--- config.mk ---
export PLATFORM = asap7
export DESIGN_NAME = mem_ctrl_flat
export DESIGN_NICKNAME = d
export VERILOG_FILES = /design/src/rtl/mem_ctrl_if.sv /design/src/rtl/mem_ctrl.sv /design/src/flat_wrapper.sv
export SDC_FILE = /design/constraint.sdc
export NUM_CORES = 1
export LEC_CHECK = 0
export BUFFER_PORTS_ARGS = -buffer_cell BUFx2_ASAP7_75t_R
export CORE_ASPECT_RATIO = 1.1
export CORE_UTILIZATION = 32
export CORNER = TC
export CTS_CLUSTER_SIZE = 20
export DETAILED_ROUTE_END_ITERATION = 7
export GPL_ROUTABILITY_DRIVEN = 1
export MAX_ROUTING_LAYER = M5
export PLACE_DENSITY = 0.66
export SLEW_MARGIN = 10
export SYNTH_ARGS = -nofsm -noshare
export SYNTH_HDL_FRONTEND = slang
export SYNTH_SLANG_ARGS = --single-unit
--- constraint.sdc ---
# times in ps, capacitances in fF
create_clock -name clk_i -period 525 [get_ports clk_i]
set_input_delay 157.5 -clock clk_i [delete_from_list [all_inputs] [get_ports clk_i]]
set_output_delay 157.5 -clock clk_i [all_outputs]
set_load 2 [all_outputs]
--- src/rtl/mem_ctrl_if.sv ---
// Data-bus req/ack handshake between mem_ctrl (master) and data memory (slave).
interface mem_ctrl_if #(
  parameter int ADDR_W = 32,
  parameter int DATA_W = 32
);
  logic              req;
  logic              we;
  logic [ADDR_W-1:0] addr;
  logic [3:0]        be;
  logic [DATA_W-1:0] wdata;
  logic              ack;
  logic [DATA_W-1:0] rdata;
  logic              err;

  modport master (output req, we, addr, be, wdata, input ack, rdata, err);
  modport slave  (input req, we, addr, be, wdata, output ack, rdata, err);
endinterface

--- src/rtl/mem_ctrl.sv ---
// MEM-stage load/store sequencer: one req/ack bus transaction per load/store, pipeline stalled meanwhile.
// Optional feature: define MEM_MISALIGN_TRAP_EN to trap misaligned half/word accesses without a bus cycle.
`ifndef RADDR_WIDTH
`define RADDR_WIDTH 5
`endif
`ifndef RDATA_WIDTH
`define RDATA_WIDTH 32
`endif
`ifndef ZERO_REG
`define ZERO_REG 5'd0
`endif
`ifndef WRITE_DISABLE
`define WRITE_DISABLE 1'b0
`endif
`ifndef ZERO
`define ZERO 32'h0000_0000
`endif

module mem_ctrl #(
  parameter int ADDR_W = 32,
  parameter int DATA_W = 32
) (
  input  logic                    clk_i,
  input  logic                    rst_n_i,
  input  logic                    op_valid_i,
  input  logic                    op_we_i,
  input  logic [1:0]              op_size_i,
  input  logic                    op_unsigned_i,
  input  logic [ADDR_W-1:0]       op_addr_i,
  input  logic [DATA_W-1:0]       op_wdata_i,
  input  logic [`RADDR_WIDTH-1:0] reg_waddr_i,
  input  logic                    reg_we_i,
  input  logic [`RDATA_WIDTH-1:0] reg_wdata_i,
  output logic [`RADDR_WIDTH-1:0] reg_waddr_o,
  output logic                    reg_we_o,
  output logic [`RDATA_WIDTH-1:0] reg_wdata_o,
  output logic                    stall_o,
  output logic                    exc_o,
  output logic [ADDR_W-1:0]       exc_addr_o,
  mem_ctrl_if.master              bus
);

  typedef enum logic [1:0] {IDLE = 2'd0, REQ = 2'd1, DONE = 2'd2} state_e;

  state_e            state_r;
  state_e            state_next_s;
  logic              misalign_s;
  logic              start_s;
  logic [1:0]        size_r;
  logic [1:0]        lane_r;
  logic              uns_r;
  logic [ADDR_W-1:0] fault_addr_r;
  logic [DATA_W-1:0] rdata_r;
  logic              err_r;

  function automatic logic [3:0] calc_be(input logic [1:0] size, input logic [1:0] lane);
    logic [3:0] be;
    case (size)
      2'b00:   be = 4'b0001 << lane;
      2'b01:   be = 4'b0011 << {lane[1], 1'b0};
      default: be = 4'b1111;
    endcase
    return be;
  endfunction

  function automatic logic [31:0] store_data(input logic [1:0] size, input logic [31:0] wd);
    logic [31:0] d;
    case (size)
      2'b00:   d = {4{wd[7:0]}};
      2'b01:   d = {2{wd[15:0]}};
      default: d = wd;
    endcase
    return d;
  endfunction

  function automatic logic [31:0] load_extend(input logic [31:0] data, input logic [1:0] size,
                                              input logic [1:0] lane, input logic uns);
    logic [7:0]  b;
    logic [15:0] h;
    logic [31:0] r;
    b = data[{lane, 3'b000} +: 8];
    h = data[{lane[1], 4'b0000} +: 16];
    case (size)
      2'b00:   r = {{24{b[7] & ~uns}}, b};
      2'b01:   r = {{16{h[15] & ~uns}}, h};
      default: r = data;
    endcase
    return r;
  endfunction

`ifdef MEM_MISALIGN_TRAP_EN
  assign misalign_s = ((op_size_i == 2'b01) && op_addr_i[0]) ||
                      (op_size_i[1] && (op_addr_i[1:0] != 2'b00));
`else
  assign misalign_s = 1'b0;
`endif

  assign start_s = op_valid_i & ~misalign_s;

  // State register.
  always_ff @(posedge clk_i or negedge rst_n_i) begin
    if (!rst_n_i) begin
      state_r <= IDLE;
    end else begin
      state_r <= state_next_s;
    end
  end

  // Next-state logic; ack is only honoured while a request is outstanding.
  always_comb begin
    state_next_s = IDLE;
    case (state_r)
      IDLE:    state_next_s = start_s ? REQ : IDLE;
      REQ:     state_next_s = bus.ack ? DONE : REQ;
      DONE:    state_next_s = IDLE;
      default: state_next_s = IDLE;
    endcase
  end

  // Bus request registers and captured response.
  always_ff @(posedge clk_i or negedge rst_n_i) begin
    if (!rst_n_i) begin
      bus.req      <= 1'b0;
      bus.we       <= 1'b0;
      bus.addr     <= {ADDR_W{1'b0}};
      bus.be       <= 4'b0000;
      bus.wdata    <= {DATA_W{1'b0}};
      size_r       <= 2'b00;
      lane_r       <= 2'b00;
      uns_r        <= 1'b0;
      fault_addr_r <= {ADDR_W{1'b0}};
      rdata_r      <= {DATA_W{1'b0}};
      err_r        <= 1'b0;
    end else begin
      case (state_r)
        IDLE: begin
          if (start_s) begin
            bus.req      <= 1'b1;
            bus.we       <= op_we_i;
            bus.addr     <= {op_addr_i[ADDR_W-1:2], 2'b00};
            bus.be       <= calc_be(op_size_i, op_addr_i[1:0]);
            bus.wdata    <= store_data(op_size_i, op_wdata_i);
            size_r       <= op_size_i;
            lane_r       <= op_addr_i[1:0];
            uns_r        <= op_unsigned_i;
            fault_addr_r <= op_addr_i;
          end
        end
        REQ: begin
          if (bus.ack) begin
            bus.req <= 1'b0;
            rdata_r <= bus.rdata;
            err_r   <= bus.err;
          end
        end
        default: ;
      endcase
    end
  end

  // Pipeline-facing outputs; forced to their idle values while reset is asserted.
  always_comb begin
    stall_o     = 1'b0;
    exc_o       = 1'b0;
    exc_addr_o  = {ADDR_W{1'b0}};
    reg_waddr_o = reg_waddr_i;
    reg_we_o    = reg_we_i;
    reg_wdata_o = reg_wdata_i;
    if (!rst_n_i) begin
      reg_waddr_o = `ZERO_REG;
      reg_we_o    = `WRITE_DISABLE;
      reg_wdata_o = `ZERO;
    end else begin
      case (state_r)
        IDLE: begin
          if (op_valid_i) begin
            reg_we_o = 1'b0;
            if (misalign_s) begin
              exc_o      = 1'b1;
              exc_addr_o = op_addr_i;
            end else begin
              stall_o = 1'b1;
            end
          end else begin
            stall_o = 1'b0;
          end
        end
        REQ: begin
          stall_o  = 1'b1;
          reg_we_o = 1'b0;
        end
        DONE: begin
          if (bus.we) begin
            reg_we_o = 1'b0;
          end else begin
            reg_we_o    = reg_we_i & ~err_r;
            reg_wdata_o = load_extend(rdata_r, size_r, lane_r, uns_r);
          end
          if (err_r) begin
            exc_o      = 1'b1;
            exc_addr_o = fault_addr_r;
          end else begin
            exc_o = 1'b0;
          end
        end
        default: stall_o = 1'b0;
      endcase
    end
  end

endmodule

--- src/flat_wrapper.sv ---
// flat-port wrapper written by rule: the top's interface ports become plain ports
module mem_ctrl_flat 
#(
  parameter int ADDR_W = 32,
  parameter int DATA_W = 32
)
  (clk_i, rst_n_i, op_valid_i, op_we_i, op_size_i, op_unsigned_i, op_addr_i, op_wdata_i, reg_waddr_i, reg_we_i, reg_wdata_i, reg_waddr_o, reg_we_o, reg_wdata_o, stall_o, exc_o, exc_addr_o, bus_req, bus_we, bus_addr, bus_be, bus_wdata, bus_ack, bus_rdata, bus_err);
  mem_ctrl_if #(.ADDR_W(ADDR_W), .DATA_W(DATA_W)) bus_i ();
  input  logic clk_i;
  input  logic rst_n_i;
  input  logic op_valid_i;
  input  logic op_we_i;
  input  logic [1:0] op_size_i;
  input  logic op_unsigned_i;
  input  logic [ADDR_W-1:0] op_addr_i;
  input  logic [DATA_W-1:0] op_wdata_i;
  input  logic [`RADDR_WIDTH-1:0] reg_waddr_i;
  input  logic reg_we_i;
  input  logic [`RDATA_WIDTH-1:0] reg_wdata_i;
  output logic [`RADDR_WIDTH-1:0] reg_waddr_o;
  output logic reg_we_o;
  output logic [`RDATA_WIDTH-1:0] reg_wdata_o;
  output logic stall_o;
  output logic exc_o;
  output logic [ADDR_W-1:0] exc_addr_o;
  output wire logic [$bits(bus_i.req)-1:0] bus_req;
  output wire logic [$bits(bus_i.we)-1:0] bus_we;
  output wire logic [$bits(bus_i.addr)-1:0] bus_addr;
  output wire logic [$bits(bus_i.be)-1:0] bus_be;
  output wire logic [$bits(bus_i.wdata)-1:0] bus_wdata;
  input wire logic [$bits(bus_i.ack)-1:0] bus_ack;
  input wire logic [$bits(bus_i.rdata)-1:0] bus_rdata;
  input wire logic [$bits(bus_i.err)-1:0] bus_err;
  assign bus_req = bus_i.req;
  assign bus_we = bus_i.we;
  assign bus_addr = bus_i.addr;
  assign bus_be = bus_i.be;
  assign bus_wdata = bus_i.wdata;
  assign bus_i.ack = bus_ack;
  assign bus_i.rdata = bus_rdata;
  assign bus_i.err = bus_err;
  mem_ctrl #(.ADDR_W(ADDR_W), .DATA_W(DATA_W)) u_core (.clk_i(clk_i), .rst_n_i(rst_n_i), .op_valid_i(op_valid_i), .op_we_i(op_we_i), .op_size_i(op_size_i), .op_unsigned_i(op_unsigned_i), .op_addr_i(op_addr_i), .op_wdata_i(op_wdata_i), .reg_waddr_i(reg_waddr_i), .reg_we_i(reg_we_i), .reg_wdata_i(reg_wdata_i), .reg_waddr_o(reg_waddr_o), .reg_we_o(reg_we_o), .reg_wdata_o(reg_wdata_o), .stall_o(stall_o), .exc_o(exc_o), .exc_addr_o(exc_addr_o), .bus(bus_i));
endmodule
==> results.txt, run 1 <==
DRC viols - 0
Final Setup Violations - 0
Fin. Hold Viols - 0
Slew @ Worst Pin - 140 ps
Leak - 90.2 nW
CTS max path bufs - 2
Netlist Area Pre-Place - 97.0 um^2
Clock Sinks - 108
Row count - 67
Cell Pwr Density - 9260 mW/mm^2
Post-route ant nets - 0
Worst min-delay path category - flip-flop to flip-flop
CP max-delay cell - DFFASRHQNx1
Core Region - 299 um^2
Hold Crit Start - u_core.bus.wdata[22]
Hold_buf cts - 0
Die X-Extent - 18.6 um
FF+latch count, synth - 108
GP Congestion - 0.611
CTS buffer count - 9
Largest net degree at the start of global routing - 83
CTS tree - built
CP startpoint - u_core.size_r[0]
Clk Latency, worst-skew pair - 68 ps
Area of the multi-input gates - 44.1 um^2
Final min period - 508 ps
Startpoint types - flip-flop
Arr. time, crit path - 350 ps
Post-synthesis compound-gate area fraction - 0.274
Vias in the first global route - 7344
Max_slew headroom - 0.562
YS warnings - 1
Yosys cell types - 28
Hold path endpoint - u_core.bus.wdata[22]
Filler cells - 1569
IO buf count - 282
Post-DP HPWL - 1990 um
Routed vias/inst - 6.34
Design Area, Final - 123 um^2
Cells after Synth - 764
Final nets - 1246
Syn Area/Cell - 0.127 um^2
Wirelength per Cell - 2.13 um
Period utilization - 0.967
Placed Instance Area - 121 um^2
WL final - 2640 um
Crit-path cells - BUFx3 -> NAND2x1 -> OA211x2 -> OA211x2 -> OA21x2 -> BUFx2
Hold Path Stages - 1
Highest net fanout along the worst path - 16
Die area - 377 um^2
Unrepaired setup endpoints after global routing - false
Worst Setup Path Type - flip-flop to output port
Buf+Inv Stages, Crit Path - 2
Max Cap Viol - 0
P&R area growth vs syn - 27.2%
DR iter-0 viols - 140
Commonest cells post-synth - AO21x1, INVx1, DFFASRHQNx1
Fin Clk Skew - 4.91 ps
Final max-slew violation count - 0
DRT Pass-1 Iters - 4
Flip-flop and latch area - 40.9 um^2
R2R Path End - u_core.bus.wdata[16]
Worst path max stage delay - 88 ps
Initial Util - 0.324
Clock slew at reported path FFs - 36 ps
Largest cells by area after synthesis - DFFASRHQNx1, AO21x1, OA21x2
Total Routing Usage GR - 0.108
Clock root cell - BUFx4
Post-CTS setup buffers - 5
VDD IR max - 2.93 mV
XOR/XNOR share of the synthesized area - 0
Share of cells above drive strength 1 - 0.474
IO Count - 285
Post-synthesis sequential area ratio - 0.422
R2R depth - 6
Routed vias - 7867
Post-synth top flop - DFFASRHQNx1
Worst hold margin - 55.6 ps
Fmax achieved - 1970 MHz
Top cell type by total area after synthesis - DFFASRHQNx1
Largest family of logic cells by synthesized area - compound AO/OA/AOI/OAI gates
H-tree levels - 3
Post-synthesis simple-gate area fraction - 0.181
Antenna Cells - 0
R2R Setup Slk - 212 ps
Adder-Cell Fraction of Synth Area - 0
Post-Route Setup TNS - 0 ps
Fraction of registers with async set or reset after synthesis - 1.00
Top-area cell type share of the netlist area - 0.422
Status - finished, final reports clean
Required @ worst endpoint - 368 ps
Crit-path most repeated cell - OA211x2
GRT overflow - 0
Most frequent cell after synthesis - AO21x1
First-pass GRT wire length - 3950 um
Top Family by Delay on Critical Path - compound AO/OA/AOI/OAI gates
Cts repair resizes - 0
Die Span Y - 20.3 um
R2R Path Start - u_core.state_r[1]
CP endpoint kind - output port
## layout make-up
| type | instances | share of cell area |
|---|---|---|
| multi-input combinational | 455 | 0.357 |
| sequential | 108 | 0.332 |
| timing repair buffer | 306 | 0.187 |
| inverter | 113 | 0.0405 |
| tie | 110 | 0.0390 |
| tap | 134 | 0.0317 |
| clock buffer | 10 | 0.00886 |
| clock inverter | 5 | 0.00449 |
## per-stage QoR
| stage | setup slack (ps) | power [mW] | utilization | cells |
|---|---|---|---|---|
| 2_1_floorplan | 89.4 | 0.889 | - | 872 |
| 3_3_place_gp | 48.3 | 1.01 | 0.404 | 1217 |
| 3_5_place_dp | 46.1 | 1.01 | 0.404 | 1217 |
| 4_1_cts | 5.01 | 1.15 | 0.412 | 1237 |
| 5_1_grt | 1.79 | 1.19 | 0.413 | 1241 |
| 6_report | 17.3 | 1.14 | 0.413 | 1241 |
## kinds of logic (layout without fill, tap and decap cells)
kind of cell / Yosys count / in the layout
compound gates: 256 / 256
buf+inv: 199 / 434
flops: 108 / 108
other cells: 2 / 110
simple gates: 199 / 199
## flip-flops by register name (all words and copies together), names as in the netlist
name,count
u_core.bus.addr,1
u_core.bus.be,4
u_core.bus.req,1
u_core.bus.wdata,32
u_core.bus.we,1
u_core.err_r,1
u_core.fault_addr_r,31
u_core.rdata_r,32
u_core.size_r,2
u_core.state_r,2
u_core.uns_r,1
## how the worst max path moves through the flow
stage                           end  slack [ps]  cells after the start
floorplan            exc_addr_o[10]          89                      5
global route        reg_wdata_o[13]           2                      5
CTS                 reg_wdata_o[26]           5                      5
finish              reg_wdata_o[26]          17                      6
detailed placement   exc_addr_o[13]          46                      6
global placement     exc_addr_o[12]          48                      6
## where the power goes
part / internal (mW) / switching, mW / leakage [nW]
Sequential: 0.376 / 0.0736 / 18.9
Combinational: 0.268 / 0.292 / 69.3
Clock: 0.0442 / 0.0883 / 2.03
## metal layers
metal	vias to the layer above	wire length [um]	track usage
M1	3026	-	-
M2	4128	958	0.185
M3	541	1180	0.154
M4	172	303	0.0338
M5	0	193	0.0373
M6	0	0	-
M7	-	0	-
## placed cells by master (no fill, tap or decap), drive strengths merged
cell type / netlist / layout
AND2: 82 / 82
AND3: 12 / 12
AND4: 4 / 4
AO21: 113 / 113
AO221: 13 / 13
AO222: 7 / 7
AOI21: 10 / 10
BUF: 86 / 316
DFFASRHQN: 108 / 108
INV: 113 / 118
NAND2: 17 / 17
NOR2: 55 / 55
OA21: 83 / 83
OA211: 15 / 15
OA31: 3 / 3
OAI21: 9 / 9
OAI22: 3 / 3
OR2: 10 / 10
OR3: 17 / 17
OR4: 2 / 2
TIEHI: 1 / 108
TIELO: 1 / 2
Note: power is estimated with default switching activity, not from simulation.
==> run 2: changes to the inputs <==
- MAX_ROUTING_LAYER: M5 -> default
==> run 2 against run 1 <==
Total power about the same; non-clock buffer count fell by 1; wire length increased by 0.87%; global-route usage decreased by 2.5 points; clock power about the same; critical path depth fell by 1; clock-buffer cell count did not move; die area did not move; utilization about the same; final cell count is essentially flat; setup slack got worse by 0.57 ps.
==> results.txt, run 2 (synthesized netlist as in run 1, its figures left out) <==
Worst Setup Path Type - flip-flop to output port
Wirelength per Cell - 2.15 um (+0.95%)
CP startpoint - u_core.fault_addr_r[0]
Period utilization - 0.968 (+0.00109)
Leak - 90.1 nW (-0.12%)
R2R depth - 6 (unchanged)
CTS max path bufs - 2 (unchanged)
Status - finished, final reports clean
Initial Util - 0.324 (unchanged)
WL final - 2660 um (+0.87%)
DR iter-0 viols - 138 (-1.4%)
GRT overflow - 0 (unchanged)
Worst min-delay path category - flip-flop to flip-flop
Clock slew at reported path FFs - 36 ps (about the same)
CTS buffer count - 9 (unchanged)
Clk Latency, worst-skew pair - 68 ps (about the same)
Post-Route Setup TNS - 0 ps (unchanged)
Unrepaired setup endpoints after global routing - false
H-tree levels - 3 (unchanged)
Arr. time, crit path - 351 ps (about the same)
Clock root cell - BUFx4
Post-route ant nets - 0 (unchanged)
Cell Pwr Density - 9260 mW/mm^2 (about the same)
Max_slew headroom - 0.551 (-0.0116)
Final Setup Violations - 0 (unchanged)
P&R area growth vs syn - 27.2% (about the same)
DRT Pass-1 Iters - 4 (unchanged)
Final max-slew violation count - 0 (unchanged)
Most common cell after layout, fill and taps aside - BUFx2
Fmax achieved - 1970 MHz (-0.11%)
VDD IR max - 2.89 mV (-1.5%)
Row count - 67 (unchanged)
Routed vias - 8018 (+1.9%)
Core Region - 299 um^2 (unchanged)
First-pass GRT wire length - 3970 um (+0.38%)
Most frequent cells in the layout - BUFx2, AO21x1, INVx1
Top Registers - u_core.bus.wdata (32), u_core.rdata_r (32), u_core.fault_addr_r (31)
Slew @ Worst Pin - 144 ps (+3.70 ps)
Final nets - 1245 (-0.080%)
IO Count - 285 (unchanged)
Placed Instance Area - 121 um^2 (unchanged)
Die X-Extent - 18.6 um (unchanged)
Setup slack after layout - 16.7 ps (-0.574 ps)
DRC viols - 0 (unchanged)
Max Cap Viol - 0 (unchanged)
Startpoint types - flip-flop
Antenna Cells - 0 (unchanged)
Post-DP HPWL - 2010 um (+0.87%)
Design Area, Final - 123 um^2 (about the same)
Hold Path Stages - 1 (unchanged)
CP endpoint kind - output port
Die Span Y - 20.3 um (unchanged)
IO buf count - 282 (unchanged)
GP Congestion - 0.560 (-8.4%)
Die area - 377 um^2 (unchanged)
Fin. Hold Viols - 0 (unchanged)
R2R Path Start - u_core.state_r[1]
Required @ worst endpoint - 368 ps (about the same)
Final min period - 508 ps (+0.574 ps)
Clock Sinks - 108 (unchanged)
Hold Crit Start - u_core.bus.wdata[22]
Vias in the first global route - 7299 (-0.61%)
Fin Clk Skew - 5.94 ps (+1.03 ps)
Share of cells above drive strength 1 - 0.474 (-0.000475)
Largest net degree at the start of global routing - 83 (unchanged)
Highest net fanout along the worst path - 8 (-8)
CTS tree - built
Routed vias/inst - 6.47 (+2.0%)
Total Routing Usage GR - 0.0831 (-0.0250)
Worst slack at placement - 46.2 ps (+0.125 ps)
## run 2: changes by cell type in the layout (fill, tap and decap cells not counted)
cell,change
BUFx3,-1
## run 2: critical path, cell delays in order, from the launching register on
cell and delay, ps:
DFFASRHQNx1 92, INVx1 40, AND4x2 40, AO21x1 44, OA31x2 44, BUFx2 21
## run 2: metrics by stage
step / hold WS [ps] / std cells / total power [mW] / utilization
2_1_floorplan: 56.0 / 872 / 0.889 / -
3_3_place_gp: 58.1 / 1217 / 1.01 / 0.404
3_5_place_dp: 58.1 / 1217 / 1.01 / 0.404
4_1_cts: 56.7 / 1236 / 1.15 / 0.411
5_1_grt: 58.1 / 1240 / 1.19 / 0.413
6_report: 55.9 / 1240 / 1.14 / 0.413
## run 2: final cells by class
cell class                 instances  area (um^2)
multi-input combinational        455         44.1
tap                              134         3.91
timing repair buffer             305         22.9
fill                            1651          176
clock buffer                      10         1.09
inverter                         113         5.00
clock inverter                     5        0.554
tie                              110         4.81
sequential                       108         40.9
## run 2: power by group
part | switching, mW | internal, mW | total, mW | leakage (nW)
Clock | 0.0885 | 0.0442 | 0.133 | 2.03
Sequential | 0.0720 | 0.376 | 0.448 | 18.9
Combinational | 0.294 | 0.267 | 0.562 | 69.2
Total | 0.455 | 0.687 | 1.14 | 90.1
## run 2: layer usage
| metal | global-route usage | vias up | part of all wire | routed length [um] |
|---|---|---|---|---|
| M6 | 0 | 0 | 0 | 0 |
| M1 | - | 3024 | - | - |
| M2 | 0.179 | 4259 | 0.37 | 974 |
| M3 | 0.157 | 561 | 0.45 | 1200 |
| M7 | 0 | - | 0 | 0 |
| M5 | 0.0396 | 0 | 0.074 | 196 |
| M4 | 0.0344 | 174 | 0.11 | 290 |
## run 2: worst paths after layout
| check | end | slack, ps |
|---|---|---|
| max in group asynchronous | u_core.bus.wdata[24] | 312 |
| worst min register to register | u_core.bus.wdata[22] | 56 |
| min in group asynchronous | u_core.rdata_r[28] | 105 |
| worst max-delay path | reg_wdata_o[12] | 17 |
| worst max register to register | u_core.bus.wdata[18] | 210 |
| worst min-delay path | u_core.bus.wdata[22] | 56 |
## run 2: timing repair
item	in CTS	in global routing
pin swaps	0	0
setup endpoints to repair	8	16
setup buffers	4	4
gates resized for setup	0	0
hold buffers	0	0
==> run 3: changes to the inputs <==
- CORE_ASPECT_RATIO: 1.1 -> default
- CORE_MARGIN: default -> 3
==> run 3 against run 2 <==
First-iteration DRC count grew 36%; largest power group unchanged; combinational power is 0.7% higher; sequential share of layout area about the same; clock-buffer cell count did not move; final area about the same; utilization rose by 0.56 points; largest cell class unchanged; die area rose by 45%; via count up 1.3%; non-clock buffer count decreased by 1.
==> results.txt, run 3 (synthesized netlist as in run 1, its figures left out) <==
Cell Pwr Density - 9330 mW/mm^2 (+0.73%)
Die Span Y - 23.4 um (+16%)
Largest net degree at the start of global routing - 88 (+6.0%)
Most common cell after layout, fill and taps aside - BUFx2
Clock slew at reported path FFs - 35 ps (about the same)
GP Congestion - 0.551 (-1.6%)
Clock Sinks - 108 (unchanged)
Core Region - 295 um^2 (-1.4%)
Final Setup Violations - 0 (unchanged)
Fin. Hold Viols - 0 (unchanged)
Hold_buf cts - 0 (unchanged)
Fin cells - 1232 (-0.65%)
Post-route ant nets - 0 (unchanged)
Share of cells above drive strength 1 - 0.474 (unchanged)
Required @ worst endpoint - 368 ps (about the same)
Worst Setup Path Type - flip-flop to output port
Buf+Inv Stages, Crit Path - 3 (+1)
Die X-Extent - 23.4 um (+26%)
Max_slew headroom - 0.344 (-0.206)
Crit-path cells - INVx1 -> OR3x1 -> BUFx3 -> AO221x1 -> OA21x2 -> BUFx2
First-pass GRT wire length - 4610 um (+16%)
Post-Route Setup TNS - 0 ps (unchanged)
Clock root cell - BUFx4
Startpoint types - flip-flop
Top Family by Delay on Critical Path - buffers and inverters
Slew @ Worst Pin - 210 ps (+66.1 ps)
IO buf count - 282 (unchanged)
GRT overflow - 0 (unchanged)
H-tree levels - 3 (unchanged)
CTS max path bufs - 2 (unchanged)
Die area - 548 um^2 (+45%)
Max Cap Viol - 0 (unchanged)
DRC viols - 0 (unchanged)
Highest net fanout along the worst path - 24 (+16)
Cts repair resizes - 0 (unchanged)
CP endpoint kind - output port
DRT Pass-1 Iters - 4 (unchanged)
Antenna Cells - 0 (unchanged)
CTS tree - built
Unrepaired setup endpoints after global routing - false
Top Registers - u_core.bus.wdata (32), u_core.rdata_r (32), u_core.fault_addr_r (31)
Placed Instance Area - 121 um^2 (about the same)
Tot Pwr - 1.15 mW (+0.70%)
Status - finished, final reports clean
Post-DP HPWL - 2580 um (+28%)
Final max-slew violation count - 0 (unchanged)
Cell Count Post-Placement - 1210 (-0.58%)
Design Area, Final - 123 um^2 (about the same)
Routed vias/inst - 6.59 (+1.9%)
Arr. time, crit path - 349 ps (-2 ps)
Fin Clk Skew - 5.29 ps (-0.650 ps)
VDD IR max - 1.88 mV (-35%)
Final min period - 506 ps (-2.05 ps)
Fmax achieved - 1980 MHz (+0.41%)
Initial Util - 0.329 (+0.00448)
Most frequent cells in the layout - BUFx2, AO21x1, INVx1
Vias in the first global route - 7315 (+0.22%)
Final nets - 1244 (-0.080%)
Wirelength per Cell - 2.61 um (+22%)
CP max-delay cell - DFFASRHQNx1
P&R area growth vs syn - 27.1% (about the same)
Row count - 63 (-6.0%)
Worst min-delay path category - flip-flop to flip-flop
DR iter-0 viols - 187 (+36%)
IO Count - 285 (unchanged)
Core Util, Final - 0.418 (+0.00559)
Clk Latency, worst-skew pair - 68 ps (about the same)
Total Routing Usage GR - 0.0680 (-0.0151)
Period utilization - 0.964 (-0.00391)
Leak - 90.2 nW (about the same)
CTS buffer count - 9 (unchanged)
Worst path max stage delay - 80 ps (-12 ps)
Routed vias - 8120 (+1.3%)
WL final - 3210 um (+21%)
-- run 3: cell count changes in the layout (fill, tap and decap cells not counted) --
cell,change
BUFx3,-1
CKINVDCx8,+1
INVx3,+1
INVx4,-1
INVx5,-1
INVx6,+2
INVx8,-1
-- run 3: stage by stage --
stage	worst slack, ps	hold slack (ps)
after detailed placement	43.0	58.4
after global routing	0.127	58.8
final	18.7	56.0
after CTS	3.13	56.6
after floorplan	89.4	56.0
after global placement	44.4	58.0
-- run 3: repair_timing --
| item | in CTS | in global routing |
|---|---|---|
| setup buffers | 0 | 6 |
| setup endpoints to repair | 0 | 28 |
| endpoints found under the hold margin | 0 | 0 |
-- run 3: report_power, final --
part           switching, mW  internal, mW
clock network         0.0906        0.0458
registers             0.0715         0.376
logic                  0.300         0.266
total                  0.462         0.688
-- run 3: final timing paths --
path	depth (start not counted)	slack, ps	start	end
max	6	19	u_core.state_r[0]	reg_wdata_o[15]
min	1	56	u_core.bus.wdata[22]	u_core.bus.wdata[22]
max reg2reg	4	195	u_core.state_r[1]	u_core.fault_addr_r[3]
min reg2reg	1	56	u_core.bus.wdata[22]	u_core.bus.wdata[22]
max in group asynchronous	3	274	rst_n_i	u_core.fault_addr_r[14]
min in group asynchronous	2	111	rst_n_i	u_core.rdata_r[30]
-- run 3: layer usage --
layer  GRT usage  routed length (um)  up-vias  share of wire
M6             0                   0        0              0
M2         0.137                1130     4349           0.35
M3         0.115                1300      588           0.40
M4        0.0513                 518      158           0.16
M5        0.0354                 266        2          0.083
M1             -                   -     3023              -
M7             0                   0        -              0
-- run 3: final cells by class --
cell class	instances	area (um^2)
timing repair buffer	304	22.9
inverter	113	5.00
fill	1601	172
clock inverter	6	0.846
tap	126	3.67
tie	110	4.81
sequential	108	40.9
clock buffer	10	1.09
multi-input combinational	455	44.1
